Note: the PDK is modified. The flow below ran on IHP SG13G2 with a modified .lib file, in which the cells' delays, pin capacitances and power were randomly rescaled. The results are therefore not those of the original IHP SG13G2. The other PDK files (.lef, .gds, wire RC) are unchanged.

===== config.mk =====
export PLATFORM = ihp-sg13g2
export DESIGN_NAME = fetch_stage
export DESIGN_NICKNAME = d
export VERILOG_FILES = /design/src/rtl/fetch_stage_pkg.sv /design/src/rtl/fetch_stage_fd_reg.sv /design/src/rtl/fetch_stage.sv
export SDC_FILE = /design/constraint.sdc
export NUM_CORES = 1
export LEC_CHECK = 0
export BUFFER_PORTS_ARGS = -buffer_cell sg13g2_buf_2
export CORE_ASPECT_RATIO = 1.5
export CORE_UTILIZATION = 55
export CTS_CLUSTER_SIZE = 8
export DETAILED_ROUTE_END_ITERATION = 8
export GPL_TIMING_DRIVEN = 0
export LIB_FILES = /design/modified/sg13g2_stdcell_typ_1p20V_25C.lib
export MAX_ROUTING_LAYER = Metal4
export PLACE_DENSITY = 0.83
export REMOVE_ABC_BUFFERS = 1
export SLEW_MARGIN = 40
export SYNTH_ARGS = -nofsm -noshare
export SYNTH_HDL_FRONTEND = slang
export SYNTH_SLANG_ARGS = --single-unit
export TNS_END_PERCENT = 100

===== constraint.sdc =====
create_clock -name Clk -period 2.3 [get_ports Clk]
set_input_delay 0.345 -clock Clk [delete_from_list [all_inputs] [get_ports Clk]]
set_output_delay 0.345 -clock Clk [all_outputs]
set_load 0.02 [all_outputs]

===== src/rtl/fetch_stage_pkg.sv =====
// rtl/fetch_stage_pkg.sv - shared constants for the instruction-fetch stage
//
// Purpose: reset/exception PC values, legal instruction-memory window,
//          fetch exception code and PCSrc encodings used by fetch and decode.
package fetch_stage_pkg;

  localparam logic [31:0] PC_RESET  = 32'h0000_3000;
  localparam logic [31:0] EXC_ENTRY = 32'h0000_4180;
  localparam logic [31:0] IM_LO     = 32'h0000_3000;
  localparam logic [31:0] IM_HI     = 32'h0000_6FFC;

  localparam int          EXC_W     = 5;
  localparam logic [4:0]  EXC_NONE  = 5'd0;
  localparam logic [4:0]  EXC_ADEL  = 5'd4;

  // PCSrc encodings driven by decode; 2'd3 is unused and behaves as PC+4.
  localparam logic [1:0]  PCSRC_PC4 = 2'd0;
  localparam logic [1:0]  PCSRC_NPC = 2'd1;
  localparam logic [1:0]  PCSRC_REG = 2'd2;

endpackage


===== src/rtl/fetch_stage_fd_reg.sv =====
// rtl/fetch_stage_fd_reg.sv - F/D pipeline register with reset/flush/stall priority
//
// Purpose: registers the fetched instruction, PC+4 and fetch exception code
//          for decode. Priority: reset, flush, stall (hold), load.
// Ports:
//   i_clk, i_reset       clock, synchronous active-high reset
//   i_flush, i_stall     flush to a nop bubble / hold current contents
//   i_instr, i_pc4, i_exc   values loaded when neither flushing nor stalled
//   o_instr, o_pc4, o_exc   registered outputs
module fd_reg
  import fetch_stage_pkg::*;
(
  input  logic             i_clk,
  input  logic             i_reset,
  input  logic             i_flush,
  input  logic             i_stall,
  input  logic [31:0]      i_instr,
  input  logic [31:0]      i_pc4,
  input  logic [EXC_W-1:0] i_exc,
  output logic [31:0]      o_instr,
  output logic [31:0]      o_pc4,
  output logic [EXC_W-1:0] o_exc
);

  logic [31:0]      r_instr;
  logic [31:0]      r_pc4;
  logic [EXC_W-1:0] r_exc;

  always_ff @(posedge i_clk) begin
    if (i_reset || i_flush) begin
      r_instr <= 32'd0;
      r_pc4   <= 32'd0;
      r_exc   <= EXC_NONE;
    end else if (!i_stall) begin
      r_instr <= i_instr;
      r_pc4   <= i_pc4;
      r_exc   <= i_exc;
    end
  end

  assign o_instr = r_instr;
  assign o_pc4   = r_pc4;
  assign o_exc   = r_exc;

endmodule


===== src/rtl/fetch_stage.sv =====
// rtl/fetch_stage.sv - MIPS instruction-fetch stage: PC, next-PC select, AdEL check, F/D register
//
// Purpose: holds the PC, picks the next PC from decode redirects and CP0
//          exception/eret controls, flags illegal fetch addresses as AdEL and
//          feeds decode through the F/D register.
// Ports:
//   Clk, Reset          clock, synchronous active-high reset
//   InstrF              instruction word read combinationally from IM at PCF
//   PCSrc, NPCOut, ForwardD1   decode redirect request and targets
//   Stall               hold PC and F/D register
//   ExcEnter, Eret, EPC CP0 exception entry / exception return
//   PCF                 current fetch address
//   InstrD, PC4D, ExcCodeD   registered outputs to decode
module fetch_stage #(
  parameter logic [31:0] PC_RESET  = fetch_stage_pkg::PC_RESET,
  parameter logic [31:0] EXC_ENTRY = fetch_stage_pkg::EXC_ENTRY,
  parameter logic [31:0] IM_LO     = fetch_stage_pkg::IM_LO,
  parameter logic [31:0] IM_HI     = fetch_stage_pkg::IM_HI
) (
  input  logic        Clk,
  input  logic        Reset,
  input  logic [31:0] InstrF,
  input  logic [1:0]  PCSrc,
  input  logic [31:0] NPCOut,
  input  logic [31:0] ForwardD1,
  input  logic        Stall,
  input  logic        ExcEnter,
  input  logic        Eret,
  input  logic [31:0] EPC,
  output logic [31:0] PCF,
  output logic [31:0] InstrD,
  output logic [31:0] PC4D,
  output logic [6:2]  ExcCodeD
);

  import fetch_stage_pkg::*;

  logic [31:0]      r_pc;
  logic [31:0]      w_pc4;
  logic [31:0]      w_next_pc;
  logic             w_adel;
  logic             w_flush;
  logic [31:0]      w_instr_in;
  logic [EXC_W-1:0] w_exc_in;
  logic [EXC_W-1:0] w_exc_out;

  assign w_pc4 = r_pc + 32'd4;

  // Bad targets are not rejected here; they surface as AdEL on the fetch itself.
  assign w_adel = (r_pc[1:0] != 2'b00) || (r_pc < IM_LO) || (r_pc > IM_HI);

  always_comb begin
    w_next_pc = w_pc4;
    case (PCSrc)
      PCSRC_NPC: w_next_pc = NPCOut;
      PCSRC_REG: w_next_pc = ForwardD1;
      default:   w_next_pc = w_pc4;
    endcase
  end

  always_ff @(posedge Clk) begin
    if (Reset) begin
      r_pc <= PC_RESET;
    end else if (ExcEnter) begin
      r_pc <= EXC_ENTRY;
    end else if (Eret) begin
      r_pc <= EPC;
    end else if (!Stall) begin
      r_pc <= w_next_pc;
    end
  end

  assign w_flush    = ExcEnter || Eret;
  assign w_instr_in = w_adel ? 32'd0 : InstrF;
  assign w_exc_in   = w_adel ? EXC_ADEL : EXC_NONE;

  fd_reg u_fd_reg (
    .i_clk   (Clk),
    .i_reset (Reset),
    .i_flush (w_flush),
    .i_stall (Stall),
    .i_instr (w_instr_in),
    .i_pc4   (w_pc4),
    .i_exc   (w_exc_in),
    .o_instr (InstrD),
    .o_pc4   (PC4D),
    .o_exc   (w_exc_out)
  );

  assign PCF      = r_pc;
  assign ExcCodeD = w_exc_out;

endmodule


===== ihp-sg13g2_excerpts/config.mk =====
# Some lines of ihp-sg13g2/config.mk
# A value set with ?= is a default, which the design's own settings replace.
export DONT_USE_CELLS += \
sg13g2_lgcp_1 \
sg13g2_sighold \
sg13g2_slgcp_1 \
sg13g2_dfrbp_2
export CORE_MARGIN ?= 17.5
export PLACE_DENSITY ?= 0.65
export MIN_ROUTING_LAYER    ?= Metal2
export MAX_ROUTING_LAYER    ?= Metal5

===== ihp-sg13g2_excerpts/tech.lef =====
# Some lines of ihp-sg13g2/lef/sg13g2_tech.lef
LAYER Metal2
  TYPE ROUTING ;
  DIRECTION VERTICAL ;
  PITCH 0.48 ;
  WIDTH 0.20 ;
END Metal2
LAYER Metal3
  TYPE ROUTING ;
  DIRECTION HORIZONTAL ;
  PITCH 0.42 ;
  WIDTH 0.20 ;
END Metal3
LAYER Metal4
  TYPE ROUTING ;
  DIRECTION VERTICAL ;
  PITCH 0.48 ;
  WIDTH 0.20 ;
END Metal4
LAYER Metal5
  TYPE ROUTING ;
  DIRECTION HORIZONTAL ;
  PITCH 0.42 ;
  WIDTH 0.20 ;
END Metal5
# Some lines of ihp-sg13g2/lef/sg13g2_stdcell.lef
SITE CoreSite
  CLASS CORE ;
  SIZE 0.48 BY 3.78 ;
END CoreSite

===== ihp-sg13g2_excerpts/setRC.tcl =====
# Some lines of ihp-sg13g2/setRC.tcl
# Resistance in kohm and capacitance in pF, per um of wire. Final timing uses extracted values instead.
set_layer_rc -layer Metal2 -resistance 2.53519E-03 -capacitance 1.69121E-04
set_layer_rc -layer Metal3 -resistance 1.54329E-03 -capacitance 1.82832E-04
set_layer_rc -layer Metal4 -resistance 6.31424E-04 -capacitance 1.66454E-04
set_layer_rc -layer Metal5 -resistance 6.84051E-04 -capacitance 8.57431E-05
set_wire_rc -signal -resistance 2.07259E-03 -capacitance 1.73072E-04
set_wire_rc -clock -resistance 2.48603E-03 -capacitance 1.44812E-04

===== ihp-sg13g2_excerpts/modified/cells.lib =====
/* Modified .lib (not the original IHP SG13G2 values) */
/* Excerpt of the modified library that the flow read. It holds, for a selection of cell families,
   the type with the most total area after synthesis of the first run. It also covers part of the
   worst setup path after synthesis of the first run. Delay tables are given for some arcs of that
   path, cut to the rows and columns near its slews and loads. Of an arc's conditions, only those
   that set its delay on the path are kept. The other tables are samples, cut to their first index
   points. Everything else is left out. */
/* /design/modified/sg13g2_stdcell_typ_1p20V_25C.lib (modified) */
library (sg13g2_stdcell_typ_1p20V_25C) {
  delay_model : table_lookup;
  capacitive_load_unit (1,pf);
  leakage_power_unit : "1pW";
  time_unit : "1ns";
  voltage_unit : "1V";
  nom_voltage : 1.2;
  power_lut_template (POWER_7x7ds1) {
    variable_1 : input_transition_time;
    variable_2 : total_output_net_capacitance;
  }
  lu_table_template (TIMING_DELAY_7x7ds1) {
    variable_1 : input_net_transition;
    variable_2 : total_output_net_capacitance;
  }
  power_lut_template (passive_POWER_7x1ds1) {
    variable_1 : input_transition_time;
  }
  cell (sg13g2_a21oi_1) {
    area : 9.072;
    cell_leakage_power : 81.2787;
    pin (Y) {
      direction : "output";
      function : "!((A1*A2)+B1)";
      max_capacitance : 0.3;
      internal_power () {
        related_pin : "B1";
        rise_power (POWER_7x7ds1) {
          index_1 ("0.0186, 0.0966, 0.174");
          index_2 ("0.001, 0.0234");
          values ( \
            "0.00174178, 0.0020893", \
            "0.00169561, 0.00189601", \
            "0.00181521, 0.00183655" \
          );
        }
      }
    }
    pin (A1) {
      direction : "input";
      capacitance : 0.00352629;
      rise_capacitance : 0.00349353;
      fall_capacitance : 0.00355905;
    }
    pin (A2) {
      direction : "input";
      capacitance : 0.0035679;
      rise_capacitance : 0.00362211;
      fall_capacitance : 0.0035137;
    }
    pin (B1) {
      direction : "input";
      capacitance : 0.0033676;
      rise_capacitance : 0.0034501;
      fall_capacitance : 0.00328511;
    }
  }
  cell (sg13g2_a221oi_1) {
    area : 14.5152;
    pin (Y) {
      direction : "output";
      function : "!((A1*A2)+(B1*B2)+C1)";
      max_capacitance : 0.3;
      timing () {
        related_pin : "A1";
        timing_sense : negative_unate;
        timing_type : combinational;
        when : "(A2 * B1 * !B2 * !C1)";
        cell_rise (TIMING_DELAY_7x7ds1) {
          index_1 ("0.0186, 0.0966, 0.174");
          index_2 ("0.001, 0.0234, 0.039");
          values ( \
            "0.0694135, 0.199778, 0.289199", \
            "0.0878391, 0.21957, 0.309213", \
            "0.100627, 0.234489, 0.324323" \
          );
        }
      }
      timing () {
        related_pin : "A2";
        timing_sense : negative_unate;
        timing_type : combinational;
        when : "(A1 * !B1 * !B2 * !C1)";
        cell_fall (TIMING_DELAY_7x7ds1) {
          index_1 ("0.0186, 0.0966");
          index_2 ("0.001, 0.0234, 0.039");
          values ( \
            "0.0358817, 0.100955, 0.143549", \
            "0.0574557, 0.12523, 0.167986" \
          );
        }
      }
    }
    pin (A1) {
      direction : "input";
      capacitance : 0.00347086;
      rise_capacitance : 0.00344126;
      fall_capacitance : 0.00350046;
    }
    pin (A2) {
      direction : "input";
      capacitance : 0.00351289;
      rise_capacitance : 0.00356939;
      fall_capacitance : 0.0034564;
    }
    pin (B1) {
      direction : "input";
      capacitance : 0.0034217;
      rise_capacitance : 0.00341197;
      fall_capacitance : 0.00343143;
    }
    pin (B2) {
      direction : "input";
      capacitance : 0.00353409;
      rise_capacitance : 0.00360974;
      fall_capacitance : 0.00345845;
    }
    pin (C1) {
      direction : "input";
      capacitance : 0.0033414;
      rise_capacitance : 0.00343204;
      fall_capacitance : 0.00325076;
    }
  }
  cell (sg13g2_and2_1) {
    area : 9.072;
    cell_leakage_power : 173.389;
    pin (X) {
      direction : "output";
      function : "(A*B)";
      max_capacitance : 0.3;
      timing () {
        related_pin : "A";
        timing_sense : positive_unate;
        timing_type : combinational;
        cell_rise (TIMING_DELAY_7x7ds1) {
          index_1 ("0.0186, 0.0966, 0.174");
          index_2 ("0.001, 0.0234");
          values ( \
            "0.0470712, 0.0959082", \
            "0.0699259, 0.119454", \
            "0.0849238, 0.135038" \
          );
        }
      }
    }
    pin (A) {
      direction : "input";
      capacitance : 0.0029748;
      rise_capacitance : 0.00297691;
      fall_capacitance : 0.00297267;
    }
    pin (B) {
      direction : "input";
      capacitance : 0.00296726;
      rise_capacitance : 0.00302971;
      fall_capacitance : 0.00290481;
    }
  }
  cell (sg13g2_buf_1) {
    area : 7.2576;
    cell_leakage_power : 94.8726;
    pin (X) {
      direction : "output";
      function : "A";
      max_capacitance : 0.3;
      timing () {
        related_pin : "A";
        timing_sense : positive_unate;
        timing_type : combinational;
        cell_rise (TIMING_DELAY_7x7ds1) {
          index_1 ("0.0186, 0.0966");
          index_2 ("0.001, 0.0234, 0.039");
          values ( \
            "0.0293235, 0.0680358, 0.0937457", \
            "0.0489548, 0.0880445, 0.113796" \
          );
        }
      }
    }
    pin (A) {
      direction : "input";
      capacitance : 0.00262553;
      rise_capacitance : 0.00265957;
      fall_capacitance : 0.0025915;
    }
  }
  cell (sg13g2_dfrbpq_1) {
    area : 48.9888;
    cell_leakage_power : 530.937;
    pin (Q) {
      direction : "output";
      function : "IQ";
      max_capacitance : 0.3;
      timing () {
        related_pin : "CLK";
        timing_sense : non_unate;
        timing_type : rising_edge;
        cell_rise (TIMING_DELAY_7x7ds1) {
          index_1 ("0.0186, 0.0966, 0.174");
          index_2 ("0.001, 0.0234, 0.039");
          values ( \
            "0.109418, 0.155089, 0.18541", \
            "0.135718, 0.181791, 0.212194", \
            "0.153686, 0.199675, 0.23007" \
          );
        }
      }
    }
    pin (CLK) {
      direction : "input";
      capacitance : 0.00213265;
      rise_capacitance : 0.0022864;
      fall_capacitance : 0.00195328;
      internal_power () {
        rise_power (passive_POWER_7x1ds1) {
          index_1 ("0.0186, 0.0966, 0.174");
          values ( \
            "0.0086165, 0.00831519, 0.00833578" \
          );
        }
      }
    }
    pin (D) {
      direction : "input";
      capacitance : 0.00109311;
      rise_capacitance : 0.00108534;
      fall_capacitance : 0.00110088;
    }
    pin (RESET_B) {
      direction : "input";
      capacitance : 0.00391673;
      rise_capacitance : 0.00392437;
      fall_capacitance : 0.00391035;
    }
    ff (IQ,IQN) {
      clear : "RESET_B'";
      clocked_on : "CLK";
      next_state : "D";
    }
  }
  cell (sg13g2_inv_1) {
    area : 5.4432;
    cell_leakage_power : 63.6332;
    pin (Y) {
      direction : "output";
      function : "!(A)";
      max_capacitance : 0.3;
      timing () {
        related_pin : "A";
        timing_sense : negative_unate;
        timing_type : combinational;
        cell_rise (TIMING_DELAY_7x7ds1) {
          index_1 ("0.0186, 0.0966, 0.174");
          index_2 ("0.001, 0.0234");
          values ( \
            "0.01748, 0.0721624", \
            "0.0338584, 0.108272", \
            "0.0420404, 0.136876" \
          );
        }
      }
    }
    pin (A) {
      direction : "input";
      capacitance : 0.00232263;
      rise_capacitance : 0.00236455;
      fall_capacitance : 0.00228073;
    }
  }
  cell (sg13g2_mux2_1) {
    area : 18.144;
    cell_leakage_power : 211.852;
    pin (X) {
      direction : "output";
      function : "(!S*A0)+(S*A1)";
      max_capacitance : 0.3;
      timing () {
        related_pin : "A0";
        timing_sense : positive_unate;
        timing_type : combinational;
        cell_rise (TIMING_DELAY_7x7ds1) {
          index_1 ("0.0186, 0.0966, 0.174");
          index_2 ("0.001, 0.0234");
          values ( \
            "0.0730967, 0.138437", \
            "0.105955, 0.171603", \
            "0.128315, 0.194789" \
          );
        }
      }
    }
    pin (A0) {
      direction : "input";
      capacitance : 0.00230786;
      rise_capacitance : 0.0023431;
      fall_capacitance : 0.00227261;
    }
    pin (A1) {
      direction : "input";
      capacitance : 0.00239423;
      rise_capacitance : 0.00242933;
      fall_capacitance : 0.00235913;
    }
    pin (S) {
      direction : "input";
      capacitance : 0.00419176;
      rise_capacitance : 0.00423017;
      fall_capacitance : 0.00415334;
    }
  }
  cell (sg13g2_nand2_1) {
    area : 7.2576;
    cell_leakage_power : 106.432;
    pin (Y) {
      direction : "output";
      function : "!(A*B)";
      max_capacitance : 0.3;
      timing () {
        related_pin : "A";
        timing_sense : negative_unate;
        timing_type : combinational;
        cell_rise (TIMING_DELAY_7x7ds1) {
          index_1 ("0.0186, 0.0966, 0.174");
          index_2 ("0.001, 0.0234");
          values ( \
            "0.0195375, 0.0746999", \
            "0.0375868, 0.111381", \
            "0.0465942, 0.140445" \
          );
        }
      }
    }
    pin (A) {
      direction : "input";
      capacitance : 0.00320338;
      rise_capacitance : 0.00324968;
      fall_capacitance : 0.00315708;
    }
    pin (B) {
      direction : "input";
      capacitance : 0.00330571;
      rise_capacitance : 0.00343659;
      fall_capacitance : 0.00317482;
    }
  }
  cell (sg13g2_nor2_1) {
    area : 7.2576;
    cell_leakage_power : 92.0451;
    pin (Y) {
      direction : "output";
      function : "!(A+B)";
      max_capacitance : 0.3;
      internal_power () {
        related_pin : "B";
        rise_power (POWER_7x7ds1) {
          index_1 ("0.0186, 0.0966");
          index_2 ("0.001, 0.0234, 0.039");
          values ( \
            "0.0011594, 0.00137625, 0.00137755", \
            "0.0011161, 0.00124478, 0.00126322" \
          );
        }
      }
    }
    pin (A) {
      direction : "input";
      capacitance : 0.00252376;
      rise_capacitance : 0.00250011;
      fall_capacitance : 0.00254742;
    }
    pin (B) {
      direction : "input";
      capacitance : 0.00242282;
      rise_capacitance : 0.002484;
      fall_capacitance : 0.00236163;
    }
  }
  cell (sg13g2_nor2b_1) {
    area : 9.072;
    pin (Y) {
      direction : "output";
      function : "!(A+!B_N)";
      max_capacitance : 0.3;
      timing () {
        related_pin : "B_N";
        timing_sense : positive_unate;
        timing_type : combinational;
        cell_rise (TIMING_DELAY_7x7ds1) {
          index_1 ("0.0186, 0.0966");
          index_2 ("0.001, 0.0234");
          values ( \
            "0.0452911, 0.128015", \
            "0.0664203, 0.149301" \
          );
        }
      }
    }
    pin (A) {
      direction : "input";
      capacitance : 0.00242649;
      rise_capacitance : 0.00248783;
      fall_capacitance : 0.00236515;
    }
    pin (B_N) {
      direction : "input";
      capacitance : 0.00188072;
      rise_capacitance : 0.00190579;
      fall_capacitance : 0.00185566;
    }
  }
  cell (sg13g2_o21ai_1) {
    area : 9.072;
    cell_leakage_power : 138.038;
    pin (Y) {
      direction : "output";
      function : "!((A1+A2)*B1)";
      max_capacitance : 0.3;
      timing () {
        related_pin : "A1";
        timing_sense : negative_unate;
        timing_type : combinational;
        cell_rise (TIMING_DELAY_7x7ds1) {
          index_1 ("0.0186, 0.0966");
          index_2 ("0.001, 0.0234");
          values ( \
            "0.0360944, 0.120759", \
            "0.0514881, 0.138257" \
          );
        }
      }
    }
    pin (A1) {
      direction : "input";
      capacitance : 0.00300068;
      rise_capacitance : 0.00308312;
      fall_capacitance : 0.00291824;
    }
    pin (A2) {
      direction : "input";
      capacitance : 0.00297313;
      rise_capacitance : 0.00313951;
      fall_capacitance : 0.00280676;
    }
    pin (B1) {
      direction : "input";
      capacitance : 0.00285657;
      rise_capacitance : 0.00293666;
      fall_capacitance : 0.00277648;
    }
  }
  cell (sg13g2_or2_1) {
    area : 9.072;
    cell_leakage_power : 103.406;
    pin (X) {
      direction : "output";
      function : "(A+B)";
      max_capacitance : 0.3;
      timing () {
        related_pin : "A";
        timing_sense : positive_unate;
        timing_type : combinational;
        cell_rise (TIMING_DELAY_7x7ds1) {
          index_1 ("0.0186, 0.0966, 0.174");
          index_2 ("0.001, 0.0234");
          values ( \
            "0.032129, 0.0697344", \
            "0.0533123, 0.091216", \
            "0.0669733, 0.105372" \
          );
        }
      }
    }
    pin (A) {
      direction : "input";
      capacitance : 0.00219719;
      rise_capacitance : 0.00218878;
      fall_capacitance : 0.00220559;
    }
    pin (B) {
      direction : "input";
      capacitance : 0.00204444;
      rise_capacitance : 0.00209057;
      fall_capacitance : 0.00199829;
    }
  }
  cell (sg13g2_tiehi) {
    area : 7.2576;
    cell_leakage_power : 36.001;
    pin (L_HI) {
      direction : "output";
      function : "1";
    }
  }
  cell (sg13g2_xnor2_1) {
    area : 14.5152;
    cell_leakage_power : 190.872;
    pin (Y) {
      direction : "output";
      function : "!(A^B)";
      max_capacitance : 0.3;
      timing () {
        related_pin : "A";
        timing_sense : non_unate;
        timing_type : combinational;
        cell_rise (TIMING_DELAY_7x7ds1) {
          index_1 ("0.0186, 0.0966, 0.174");
          index_2 ("0.001, 0.0234, 0.039");
          values ( \
            "0.0527642, 0.180823, 0.268057", \
            "0.0794797, 0.212026, 0.299613", \
            "0.0960758, 0.238976, 0.32732" \
          );
        }
      }
    }
    pin (A) {
      direction : "input";
      capacitance : 0.00635262;
      rise_capacitance : 0.00639013;
      fall_capacitance : 0.00631512;
    }
    pin (B) {
      direction : "input";
      capacitance : 0.00574979;
      rise_capacitance : 0.00577386;
      fall_capacitance : 0.00572572;
    }
  }
}

The following results are with the modified .lib, not the original.
Use of the excerpt's cells after synthesis of the first run
{"cell_type": "dfrbpq_1", "count": 97, "total_area_um2": 4751.9}
{"cell_type": "a21oi_1", "count": 61, "total_area_um2": 553.4}
{"cell_type": "nor2_1", "count": 72, "total_area_um2": 522.5}
{"cell_type": "o21ai_1", "count": 54, "total_area_um2": 489.9}
{"cell_type": "buf_1", "count": 63, "total_area_um2": 457.2}
{"cell_type": "nand2_1", "count": 52, "total_area_um2": 377.4}
{"cell_type": "a221oi_1", "count": 23, "total_area_um2": 333.8}
{"cell_type": "inv_1", "count": 45, "total_area_um2": 244.9}
{"cell_type": "xnor2_1", "count": 16, "total_area_um2": 232.2}
{"cell_type": "mux2_1", "count": 9, "total_area_um2": 163.3}
{"cell_type": "and2_1", "count": 12, "total_area_um2": 108.9}
{"cell_type": "or2_1", "count": 7, "total_area_um2": 63.5}
{"cell_type": "nor2b_1", "count": 6, "total_area_um2": 54.4}
{"cell_type": "tiehi", "count": 1, "total_area_um2": 7.3}
{"cell_type": "other types (20)", "count": 211, "total_area_um2": 2384.2}
{"cell_type": "total", "count": 729, "total_area_um2": 10744.9}

Cell delays on the worst setup path before layout of the first run
No wires, ideal clock.
{"block": "synth_launch", "kind": "in2reg", "port_arrival_ns": 0.3450}
{"cell_type": "buf_1", "arc": "A to X", "edge_in_out": "rise to rise", "input_transition_ns": 0.0000, "load_pF": 0.0283, "arc_delay_ns": 0.0714}
{"cell_type": "nor2b_1", "arc": "B_N to Y", "edge_in_out": "rise to rise", "input_transition_ns": 0.0728, "load_pF": 0.0027, "arc_delay_ns": 0.0661}
{"cell_type": "buf_1", "arc": "A to X", "edge_in_out": "rise to rise", "input_transition_ns": 0.0311, "load_pF": 0.0170, "arc_delay_ns": 0.0602}
{"cell_type": "buf_1", "arc": "A to X", "edge_in_out": "rise to rise", "input_transition_ns": 0.0464, "load_pF": 0.0345, "arc_delay_ns": 0.0934}
{"cell_type": "buf_1", "arc": "A to X", "edge_in_out": "rise to rise", "input_transition_ns": 0.0876, "load_pF": 0.0363, "arc_delay_ns": 0.1070}
{"cell_type": "a221oi_1", "arc": "A2 to Y", "edge_in_out": "rise to fall", "input_transition_ns": 0.0919, "load_pF": 0.0035, "arc_delay_ns": 0.0637}
{"cell_type": "a221oi_1", "arc": "A1 to Y", "edge_in_out": "fall to rise", "input_transition_ns": 0.0484, "load_pF": 0.0011, "arc_delay_ns": 0.0769}
{"block": "synth_capture", "t_arrival_ns": 0.8837, "required_time_ns": 2.2109, "path_slack_ns": 1.3272}

The following results are with the modified .lib, not the original.
==> out/summary.txt, run 1 <==
status -> complete, but fails checks
failing checks -> fanout limit
die height -> 206 microns
fin nets -> 1,227
num ports -> 236
Yosys top cell area share -> 44.2%
largest net degree at the start of global routing -> 17
Pre-Repair DR Iteration Count -> 4
Area Overhead vs Synth -> 33.4%
Critical Path AT -> 1.62 ns
Seq/Total Area, Yosys -> 44.2%
PnR worst setup slack -> 0.774 ns
Distinct cells, synth -> 34
Total Routing Usage GR -> 18.9%
Syn Inst Count -> 729
num rows -> 44
antenna violations before repair -> 0
Placer Congestion -> 0.741
Worst setup EP type -> flop
Port Buffer Count -> 231
CP most frequent cell -> buf_1
Synth area leaders -> dfrbpq_1 44%, a21oi_1 5.2%, nor2_1 4.9%, a22oi_1 4.7%, o21ai_1 4.6%
Worst-Skew Late Latency -> 0.18 ns
dpl hpwl -> 25,600 microns
Synth area leader -> dfrbpq_1
core area -> 18,900 sq um
mean number of vias per cell -> 5.99
Slew Viols, Final -> 0
clk sink count -> 97
element type at the critical path start -> flop
max-fanout violation count -> 1
reg2reg path depth -> 8
compound-gate portion of the synthesized area -> 19.0%
WL final -> 31,700 microns
RSZ-0062 raised after global routing -> no
CTS tree -> built
first-pass GRT wire length -> 46,500 microns
Final ANT Viol Nets -> 0
Yosys warning count -> 1
Tightest Pin Transition -> 0.347 ns
Chip Width -> 149 microns
H-tree levels -> 4
most frequent cell after synthesis -> dfrbpq_1
area of the mapped netlist -> 10,700 sq um
Sum Neg Setup Slack -> 0 ns
power after layout -> 3.56 mW
Clock Skew -> 0.0180 ns
largest family of logic cells by synthesized area -> simple AND/OR/NAND/NOR gates
crit path time final -> 1.53 ns
DR WL Metal4 -> 2030 microns
Tap Cells -> 0
Seq cells post-synth -> 97
xor and xnor area share after synthesis -> 3.65%
fraction of layout cells with a size suffix above 1 -> 22.7%
Metal2 wire length -> 15,900 microns
Relative slew margins -> 86.2%
Tcrit/Tclk final -> 66.3%
Max Clk Rate -> 655 MHz
ys flop type -> dfrbpq_1
DR WL/cell -> 28.7 microns
post-synthesis mux area share -> 1.52%
Fin. Hold Viols -> 0
Crit Path Class -> reg -> reg
Post-CTS Setup Inserts -> 0
hold depth -> 2
total number of vias -> 6,615
total CTS buffers -> 17
Final setup viols -> 0
Max Cap Violations -> 0
leak pwr -> 288 nW
Worst Path Required -> 2.40 ns
uppermost layer routed -> Metal4
CP Max Fanout -> 8
Clock transition at path regs -> 0.02 ns
Iter 0 DRT Violations -> 436
worst min-delay path class -> reg -> reg
crit-path cells -> buf_1 -> nand4_1 -> nor4_2 -> buf_1 -> buf_1 -> nand4_1 -> mux2_1 -> nand3_1
Initial Util -> 56.8%
# DRC -> 0
DIE AREA -> 30,800 sq um
Max stage delay on crit path -> 0.32 ns
number of global-route vias before repair -> 6,377
slowest CP cell -> nand4_1
Power Dens Cells -> 248 nW/um^2
DR WL Metal3 -> 13,700 microns
Antenna Cells -> 0
Hold Buf Count CTS -> 0
clock root buffer -> buf_8
Post-synth top cells -> 97 x dfrbpq_1, 72 x nor2_1, 63 x buf_1, 61 x a21oi_1, 54 x o21ai_1
total congestion overflow -> 0
pre-CTS WS -> 0.756 ns
Post-CTS Resized -> 0
simple-gate share of the synthesized area -> 22.4%
Syn Area/Cell -> 14.7 sq um
final core occ -> 75.8%
clk buf depth -> 2
VDD IR-drop max -> 7.58 mV
flip-flops by register name, indices dropped and copies added (netlist names):
name,cells
PCF,32
u_fd_reg.o_instr,32
u_fd_reg.o_pc4,32
u_fd_reg.o_exc,1
critical path, delay by kind of cell, from the launching register on:
kind / cells / cell delay (ns)
flops: 1 / 0.14
simple gates: 4 / 0.80
buf+inv: 3 / 0.31
mux: 1 / 0.20
final cells by class:
type	count	area, sq um
Sequential cell	97	4750
Clock buffer	17	749
Timing Repair Buffer	324	2770
Multi-Input combinational cell	506	5000
Fill cell	899	4580
Clock inverter	15	81.6
Tie cell	101	733
Inverter	45	245
layout by cell type, fill, tap and decap left out, types with 2 or more instances in the layout:
| cell type | instances |
|---|---|
| buf_1 | 93 |
| a21o_1 | 12 |
| xnor2_1 | 16 |
| tielo | 4 |
| and4_1 | 5 |
| buf_16 | 16 |
| inv_1 | 60 |
| buf_2 | 231 |
| nand3_1 | 31 |
| a22oi_1 | 47 |
| a221oi_1 | 23 |
| mux2_1 | 9 |
| nor2_1 | 72 |
| nand4_1 | 20 |
| o21ai_1 | 54 |
| dfrbpq_1 | 97 |
| nor4_1 | 14 |
| or2_1 | 7 |
| and3_1 | 5 |
| nand3b_1 | 2 |
| a21oi_1 | 61 |
| xor2_1 | 11 |
| nand2b_1 | 11 |
| nor3_1 | 29 |
| or4_1 | 3 |
| tiehi | 97 |
| and2_1 | 12 |
| nor2b_1 | 6 |
| nand2_1 | 52 |
layer usage:
layer | up-vias | GRT usage [%]
Metal1 | 3287 | -
Metal2 | 3005 | 35.7
Metal3 | 323 | 20.3
Metal4 | 0 | 0.455
Metal5 | - | -
path summary, 6_finish.rpt:
path | slack (ns) | to | start
max reg2reg | 0.77 | u_fd_reg.o_pc4[31]$_SDFFE_PP0N_ | PCF[2]$_SDFFE_PP0P_
min | 0.20 | u_fd_reg.o_pc4[30]$_SDFFE_PP0N_ | u_fd_reg.o_pc4[30]$_SDFFE_PP0N_
max | 0.77 | u_fd_reg.o_pc4[31]$_SDFFE_PP0N_ | PCF[2]$_SDFFE_PP0P_
min reg2reg | 0.20 | u_fd_reg.o_pc4[30]$_SDFFE_PP0N_ | u_fd_reg.o_pc4[30]$_SDFFE_PP0N_
through the flow:
| step | hold slack [ns] | cell area, sq um | cells |
|---|---|---|---|
| after floorplan | 0.224 | 10700 | 749 |
| after global placement | 0.196 | 12800 | 980 |
| after detailed placement | 0.193 | 13500 | 1073 |
| after CTS | 0.198 | 14300 | 1105 |
| after global routing | 0.204 | 14300 | 1105 |
| final | 0.196 | 14300 | 1105 |
where the power goes:
group,internal [mW],switching [mW]
combinational,0.121,0.275
sequential,1.83,0.0351
clock,0.780,0.520
cell families after synthesis:
group / Yosys count
and+or+nand+nor: 273
AOI/OAI and AO/OA: 197
buffers and inverters: 124
DFF: 97
xor gates and xnor gates: 27
muxes: 9
other: 2
(Power assumes the default switching activity.)
==> run 2: changes to the inputs <==
--- a/config.mk
+++ b/config.mk
@@ -5,15 +5,16 @@
 export SDC_FILE = /design/constraint.sdc
 export NUM_CORES = 1
 export LEC_CHECK = 0
+export ABC_AREA = 1
 export BUFFER_PORTS_ARGS = -buffer_cell sg13g2_buf_2
 export CORE_ASPECT_RATIO = 1.5
-export CORE_UTILIZATION = 55
+export CORE_UTILIZATION = 46
 export CTS_CLUSTER_SIZE = 8
 export DETAILED_ROUTE_END_ITERATION = 8
 export GPL_TIMING_DRIVEN = 0
 export LIB_FILES = /design/modified/sg13g2_stdcell_typ_1p20V_25C.lib
 export MAX_ROUTING_LAYER = Metal4
-export PLACE_DENSITY = 0.83
+export PLACE_DENSITY = 0.75
 export REMOVE_ABC_BUFFERS = 1
 export SLEW_MARGIN = 40
 export SYNTH_ARGS = -nofsm -noshare
==> constraint.sdc (replaced) <==
create_clock -name Clk -period 1.35 [get_ports Clk]
set_input_delay 0.2025 -clock Clk [delete_from_list [all_inputs] [get_ports Clk]]
set_output_delay 0.2025 -clock Clk [all_outputs]
set_load 0.02 [all_outputs]
The following results are with the modified .lib, not the original.
==> run 2 against run 1 <==
The flow finishes with violations (fanout limit, setup timing). Design area fell by 2.3%. Fmax rose by 0.27%. Clock power rose by 70%. Worst hold slack got worse by 0.072 ns. Cell count fell by 1.8%. Critical path type unchanged. Critical endpoint is now PCF[27]$_SDFFE_PP0P_. Highest routed layer unchanged.
==> out/summary.txt, run 2 <==
# placed instances -> 986 (was 1,073)
status -> complete, but fails checks (unchanged)
Iter 0 DRT Violations -> 313 (was 436)
failing checks -> fanout limit, setup timing (was fanout limit)
Switching Fraction -> 22.7% (was 23.3%)
Critical Path AT -> 1.61 ns (was 1.62 ns)
fraction of layout cells with a size suffix above 1 -> 30.0% (was 22.7%)
Initial Util -> 47.1% (was 56.8%)
cell area after layout -> 14,000 sq um (was 14,300 sq um)
H-tree levels -> 4 (unchanged)
Chip Width -> 153 microns (was 149 microns)
Pre-Repair DR Iteration Count -> 5 (was 4)
Distinct cells, synth -> 30 (was 34)
Yosys top cell area share -> 49.2% (was 44.2%)
CP Max Fanout -> 3 (was 8)
simple-gate share of the synthesized area -> 18.4% (was 22.4%)
final core occ -> 68.2% (was 75.8%)
Max Cap Violations -> 0 (unchanged)
Slew Viols, Final -> 0 (unchanged)
Placer Congestion -> 0.706 (was 0.741)
largest family of logic cells by synthesized area -> compound AO/OA/AOI/OAI gates (was simple AND/OR/NAND/NOR gates)
DR WL/cell -> 26.9 microns (was 28.7 microns)
PnR worst setup slack -> -0.172 ns (was 0.774 ns)
num rows -> 46 (was 44)
mean number of vias per cell -> 5.45 (was 5.99)
Fin. Hold Viols -> 0 (unchanged)
die height -> 213 microns (was 206 microns)
Final ANT Viol Nets -> 0 (unchanged)
Final setup viols -> 17 (was 0)
DR WL Metal3 -> 12,600 microns (was 13,700 microns)
multi-input combinational cell area -> 4130 sq um (was 5000 sq um)
combinational fraction of design power -> 10.6% (was 11.2%)
fill count -> 1,073 (was 899)
max-fanout violation count -> 1 (unchanged)
Syn Inst Count -> 638 (was 729)
power after layout -> 6.01 mW (was 3.56 mW)
Clock Skew -> 0.00645 ns (was 0.0180 ns)
Post-synth top cells -> 101 x nor2_1, 97 x dfrbpq_1, 77 x inv_1, 67 x a21oi_1, 50 x o21ai_1 (was 97 x dfrbpq_1, 72 x nor2_1, 63 x buf_1, 61 x a21oi_1, 54 x o21ai_1)
fin nets -> 1,207 (was 1,227)
Clock transition at path regs -> 0.02 ns (about the same)
Worst Path Required -> 1.44 ns (was 2.40 ns)
DR WL Metal4 -> 1500 microns (was 2030 microns)
Syn Area/Cell -> 15.1 sq um (was 14.7 sq um)
Internal -> 4.65 mW (was 2.73 mW)
RSZ-0062 raised after global routing -> yes (was no)
Seq/Total Area, Yosys -> 49.2% (was 44.2%)
Tightest Pin Transition -> 0.179 ns (was 0.347 ns)
# DRC -> 0 (unchanged)
clk sink count -> 97 (unchanged)
GRT Max-Usage Layer -> Metal2 (unchanged)
Reg power frac -> 52.6% (was 52.3%)
Power Dens Cells -> 429 nW/um^2 (was 248 nW/um^2)
Crit Path Class -> reg -> reg (unchanged)
Sw Pwr -> 1.36 mW (was 830 uW)
GRT Metal3 Usage -> 17.8% (was 20.3%)
Tap Cells -> 0 (unchanged)
xor and xnor area share after synthesis -> 1.35% (was 3.65%)
Tcrit/Tclk final -> 113% (was 66.3%)
grt Metal2 use -> 30.9% (was 35.7%)
compound-gate portion of the synthesized area -> 21.7% (was 19.0%)
crit path time final -> 1.52 ns (was 1.53 ns)
ys flop type -> dfrbpq_1 (unchanged)
VDD IR-drop max -> 9.75 mV (was 7.58 mV)
Antenna Cells -> 0 (unchanged)
area of the mapped netlist -> 9660 sq um (was 10,700 sq um)
most frequent cell after synthesis -> nor2_1 (was dfrbpq_1)
Yosys warning count -> 1 (unchanged)
dpl hpwl -> 22,900 microns (was 25,600 microns)
Synth area leader -> dfrbpq_1 (unchanged)
core area -> 20,500 sq um (was 18,900 sq um)
Max Clk Rate -> 657 MHz (was 655 MHz)
leak pwr -> 358 nW (was 288 nW)
DIE AREA -> 32,600 sq um (was 30,800 sq um)
WL final -> 29,200 microns (was 31,700 microns)
clk buf depth -> 2 (unchanged)
most common cell after layout, fill and taps aside -> buf_2 (unchanged)
Worst setup EP type -> flop (unchanged)
Relative slew margins -> 92.9% (was 86.2%)
Total Routing Usage GR -> 16.7% (was 18.9%)
antenna violations before repair -> 0 (unchanged)
GRT Metal4 Usage -> 1.25% (was 0.455%)
most frequent cells in the layout -> 240 x buf_2, 126 x buf_1, 97 x tiehi (was 231 x buf_2, 97 x dfrbpq_1, 97 x tiehi)
Seq cells post-synth -> 97 (unchanged)
non-filler cells, final -> 1,085 (was 1,105)
hold depth -> 2 (unchanged)
clock share of power -> 36.8% (was 36.5%)
Area Overhead vs Synth -> 45.0% (was 33.4%)
total congestion overflow -> 0 (unchanged)
storage element area -> 4760 sq um (was 4750 sq um)
clock root buffer -> buf_8 (unchanged)
number of global-route vias before repair -> 5,837 (was 6,377)
Synth area leaders -> dfrbpq_1 49%, nor2_1 7.6%, a21oi_1 6.3%, a221oi_1 5.7%, a22oi_1 5.1% (was dfrbpq_1 44%, a21oi_1 5.2%, nor2_1 4.9%, a22oi_1 4.7%, o21ai_1 4.6%)
placed inst area -> 12,500 sq um (was 13,500 sq um)
element type at the critical path start -> flop (unchanged)
CTS tree -> built (unchanged)
num ports -> 236 (unchanged)
Worst-Skew Late Latency -> 0.18 ns (about the same)
reg2reg path depth -> 22 (was 8)
total number of vias -> 5,915 (was 6,615)
Hold Buf Count CTS -> 0 (unchanged)
post-synthesis mux area share -> 0% (was 1.52%)
Metal2 wire length -> 15,100 microns (was 15,900 microns)
total CTS buffers -> 17 (unchanged)
Port Buffer Count -> 231 (unchanged)
worst min-delay path class -> in -> reg (was reg -> reg)
largest net degree at the start of global routing -> 17 (unchanged)
first-pass GRT wire length -> 43,400 microns (was 46,500 microns)
[run 2: path summary, 6_finish.rpt]
kind / start / end / slack (ns)
setup reg to reg: PCF[4]$_SDFFE_PP0P_ / PCF[27]$_SDFFE_PP0P_ / -0.17
hold / removal: Reset / PCF[8]$_SDFFE_PP0P_ / 0.12
setup / recovery: PCF[4]$_SDFFE_PP0P_ / PCF[27]$_SDFFE_PP0P_ / -0.17
hold reg to reg: u_fd_reg.o_pc4[21]$_SDFFE_PP0N_ / u_fd_reg.o_pc4[21]$_SDFFE_PP0N_ / 0.20
[run 2: cells by family (layout without fill, tap and decap cells)]
kind of cell           count (synthesis)  count (layout)
flip-flops                            97              97
AO/OA/AOI/OAI                        200             200
buffers and inverters                130             478
AND/OR/NAND/NOR                      200             200
XOR/XNOR                               9               9
other                                  2             101
[run 2: repair_timing]
action / in CTS / in global routing
setup endpoints to repair: 24 / 33
resized for setup: 19 / 23
setup buffers: 73 / 20
pin swaps: 22 / 29
[run 2: layout make-up]
class | count | area share (%)
inverter | 80 | 3.33
multi-input combinational | 409 | 29.5
clock buffer | 17 | 5.35
clock inverter | 15 | 0.583
timing repair buffer | 366 | 22.1
sequential | 97 | 34.0
tie | 101 | 5.23
[run 2: metrics by stage]
stage / setup WS [ns] / hold WS (ns) / TNS [ns]
after floorplan: -0.416 / 0.226 / -15.10
after global placement: -1.69 / 0.199 / -93.93
after detailed placement: -0.352 / 0.199 / -5.35
after CTS: -0.201 / 0.102 / -3.09
after global routing: -0.277 / 0.115 / -3.78
final: -0.172 / 0.124 / -1.89
[run 2: power by group through the flow]
stage | logic (mW) | registers (mW) | clock network, mW
after floorplan | 0.245 | 3.20 | 0
after global placement | 0.555 | 3.17 | 0
after detailed placement | 0.605 | 3.17 | 0
after CTS | 0.620 | 3.16 | 2.24
after global routing | 0.712 | 3.17 | 2.35
final | 0.638 | 3.16 | 2.21
[run 2: layer usage]
| layer | part of all wire (%) | up-vias |
|---|---|---|
| Metal5 | 0 | - |
| Metal4 | 5.1 | 0 |
| Metal3 | 43 | 233 |
| Metal2 | 52 | 2624 |
| Metal1 | - | 3058 |
[run 2: worst max-delay path, cell delays in order, from the launching register on]
cell	delay [ns]
dfrbpq_2	0.15
inv_8	0.02
nor4_2	0.08
buf_2	0.06
buf_2	0.04
nand3_1	0.06
buf_2	0.05
nor4_2	0.09
nand2_2	0.08
nor4_2	0.11
nand2_2	0.07
nor4_2	0.10
nand2_2	0.07
nor4_2	0.10
nand2_2	0.07
buf_1	0.05
nand2_2	0.03
nand2_2	0.05
nor2_2	0.04
nor3_2	0.02
nor3_2	0.04
nor2_1	0.02
nor2_2	0.02
==> run 3: changes to the inputs <==
--- a/config.mk
+++ b/config.mk
@@ -5,10 +5,10 @@
 export SDC_FILE = /design/constraint.sdc
 export NUM_CORES = 1
 export LEC_CHECK = 0
-export ABC_AREA = 1
+export ABC_AREA = 0
 export BUFFER_PORTS_ARGS = -buffer_cell sg13g2_buf_2
 export CORE_ASPECT_RATIO = 1.5
-export CORE_UTILIZATION = 46
+export CORE_UTILIZATION = 47
 export CTS_CLUSTER_SIZE = 8
 export DETAILED_ROUTE_END_ITERATION = 8
 export GPL_TIMING_DRIVEN = 0
The following results are with the modified .lib, not the original.
==> run 3 against run 2 <==
The flow finishes with violations (fanout limit). Global-route usage is 0.56 points higher. Sequential cell count did not move. Critical path type unchanged. Largest cell class is now multi-input combinational cells. Total power up 1.4%. Cell count is 2.2% higher. Fmax rose by 28%. Setup slack better by 0.33 ns. Clock skew is 0.0013 ns higher.
==> out/summary.txt, run 3 (same netlist as run 1, synthesis figures left out) <==
mean number of vias per cell -> 5.94 (was 5.45)
Power Dens Cells -> 424 nW/um^2 (was 429 nW/um^2)
Clock transition at path regs -> 0.02 ns (about the same)
clock share of power -> 36.8% (about the same)
Placer Congestion -> 0.759 (was 0.706)
Metal2 wire length -> 17,000 microns (was 15,100 microns)
Relative slew margins -> 86.9% (was 92.9%)
num ports -> 236 (unchanged)
cell area after layout -> 14,400 sq um (was 14,000 sq um)
leak pwr -> 413 nW (was 358 nW)
Crit Path Class -> reg -> reg (unchanged)
pre-CTS WS -> -0.211 ns (was -0.352 ns)
VDD IR-drop max -> 14.8 mV (was 9.75 mV)
Initial Util -> 48.2% (was 47.1%)
Hold Buf Count CTS -> 0 (unchanged)
clk buf depth -> 2 (unchanged)
Slew Viols, Final -> 0 (unchanged)
first-pass GRT wire length -> 48,700 microns (was 43,400 microns)
fraction of layout cells with a size suffix above 1 -> 22.8% (was 30.0%)
largest net degree at the start of global routing -> 17 (unchanged)
DR WL Metal4 -> 1230 microns (was 1500 microns)
Worst setup EP type -> flop (unchanged)
clk sink count -> 97 (unchanged)
total number of vias -> 6,582 (was 5,915)
dpl hpwl -> 26,200 microns (was 22,900 microns)
PnR worst setup slack -> 0.163 ns (was -0.172 ns)
Area Overhead vs Synth -> 33.8% (was 45.0%)
Max Clk Rate -> 842 MHz (was 657 MHz)
total CTS buffers -> 17 (unchanged)
Tap Cells -> 0 (unchanged)
Fin. Hold Viols -> 0 (unchanged)
Post-CTS Resized -> 0 (was 19)
power after layout -> 6.09 mW (was 6.01 mW)
crit path time final -> 1.19 ns (was 1.52 ns)
element type at the critical path start -> flop (unchanged)
antenna violations before repair -> 0 (unchanged)
Final setup viols -> 0 (was 17)
placed inst area -> 13,500 sq um (was 12,500 sq um)
fin nets -> 1,231 (was 1,207)
Antenna Cells -> 0 (unchanged)
non-filler cells, final -> 1,109 (was 1,085)
Sw Pwr -> 1.45 mW (was 1.36 mW)
Worst Path Required -> 1.44 ns (about the same)
CP Max Fanout -> 8 (was 3)
total congestion overflow -> 0 (unchanged)
combinational fraction of design power -> 11.1% (was 10.6%)
Chip Width -> 158 microns (was 153 microns)
Critical Path AT -> 1.27 ns (was 1.61 ns)
Final ANT Viol Nets -> 0 (unchanged)
Clock Skew -> 0.00774 ns (was 0.00645 ns)
Iter 0 DRT Violations -> 493 (was 313)
num rows -> 48 (was 46)
Tcrit/Tclk final -> 88.0% (was 113%)
failing checks -> fanout limit (was fanout limit, setup timing)
Internal -> 4.65 mW (about the same)
Min Hold Slack -> 0.128 ns (was 0.124 ns)
most common cell after layout, fill and taps aside -> buf_2 (unchanged)
worst min-delay path class -> in -> reg (unchanged)
core area -> 22,300 sq um (was 20,500 sq um)
number of global-route vias before repair -> 6,570 (was 5,837)
Total Routing Usage GR -> 17.3% (was 16.7%)
Worst-Skew Late Latency -> 0.18 ns (about the same)
DR WL Metal3 -> 14,400 microns (was 12,600 microns)
Pre-Repair DR Iteration Count -> 5 (unchanged)
Max Cap Violations -> 0 (unchanged)
Port Buffer Count -> 231 (unchanged)
Reg power frac -> 52.0% (was 52.6%)
# DRC -> 0 (unchanged)
die height -> 220 microns (was 213 microns)
RSZ-0062 raised after global routing -> no (was yes)
max-fanout violation count -> 1 (unchanged)
Tightest Pin Transition -> 0.329 ns (was 0.179 ns)
DR WL/cell -> 29.4 microns (was 26.9 microns)
CTS tree -> built (unchanged)
H-tree levels -> 4 (unchanged)
WL final -> 32,600 microns (was 29,200 microns)
# placed instances -> 1,072 (was 986)
most frequent cells in the layout -> 232 x buf_2, 97 x dfrbpq_1, 97 x tiehi (was 240 x buf_2, 126 x buf_1, 97 x tiehi)
Sum Neg Setup Slack -> 0 ns (was -1.89 ns)
final core occ -> 64.5% (was 68.2%)
status -> complete, but fails checks (unchanged)
Switching Fraction -> 23.8% (was 22.7%)
DIE AREA -> 34,900 sq um (was 32,600 sq um)
clock root buffer -> buf_8 (unchanged)
## run 3: cell count changes in the layout (fill, tap and decap cells not counted), moves of 15 or more
cell,change
nor2_1,-19
nand3_1,+26
nand4_1,+16
a221oi_1,-15
nor3_1,+28
nand2_2,-16
nand2_1,+24
buf_1,-31
inv_1,-28
## run 3: metal layers
metal   vias up  part of all wire [%]  global-route usage, %
Metal1     3290                     -                      -
Metal2     3067                    52                   32.4
Metal3      225                    44                   18.8
Metal4        0                   3.8                  0.157
Metal5        -                     0                      -
## run 3: worst max-delay path, stage by stage, from the launching register on
cell and delay, ns:
dfrbpq_1 0.14, buf_1 0.11, nand4_1 0.13, nor4_1 0.24
buf_1 0.15, nand4_1 0.15, xor2_1 0.12, a21oi_1 0.06
## run 3: path summary, 6_finish.rpt
kind	start	end	slack, ns	cells after the start
min	EPC[27]	PCF[27]$_SDFFE_PP0P_	0.13	3
max	PCF[9]$_SDFFE_PP0P_	u_fd_reg.o_pc4[22]$_SDFFE_PP0N_	0.16	7
max reg2reg	PCF[9]$_SDFFE_PP0P_	u_fd_reg.o_pc4[22]$_SDFFE_PP0N_	0.16	7
min reg2reg	u_fd_reg.o_pc4[2]$_SDFFE_PP0N_	u_fd_reg.o_pc4[2]$_SDFFE_PP0N_	0.20	2
## run 3: layout make-up
type / count / area, sq um
clock inverters: 15 / 81.6
flip-flops and latches: 97 / 4750
multi-input cells: 506 / 5000
repair buffers: 328 / 2810
tie cells: 101 / 733
fillers: 1207 / 7920
inverters: 45 / 245
clock buffers: 17 / 749
## run 3: power by group through the flow
stage	combinational [mW]	sequential, mW	clock, mW
6_report	0.677	3.17	2.25
5_1_grt	0.753	3.18	2.38
4_1_cts	0.669	3.17	2.27
3_5_place_dp	0.664	3.18	0
3_3_place_gp	0.576	3.20	0
2_1_floorplan	0.247	3.22	0
## run 3: timing repair
| item | 4_1_cts | 5_1_grt |
|---|---|---|
| setup buffers | 5 | 0 |
| hold endpoints to repair | 0 | 0 |
| endpoints found under the setup margin | 5 | 0 |
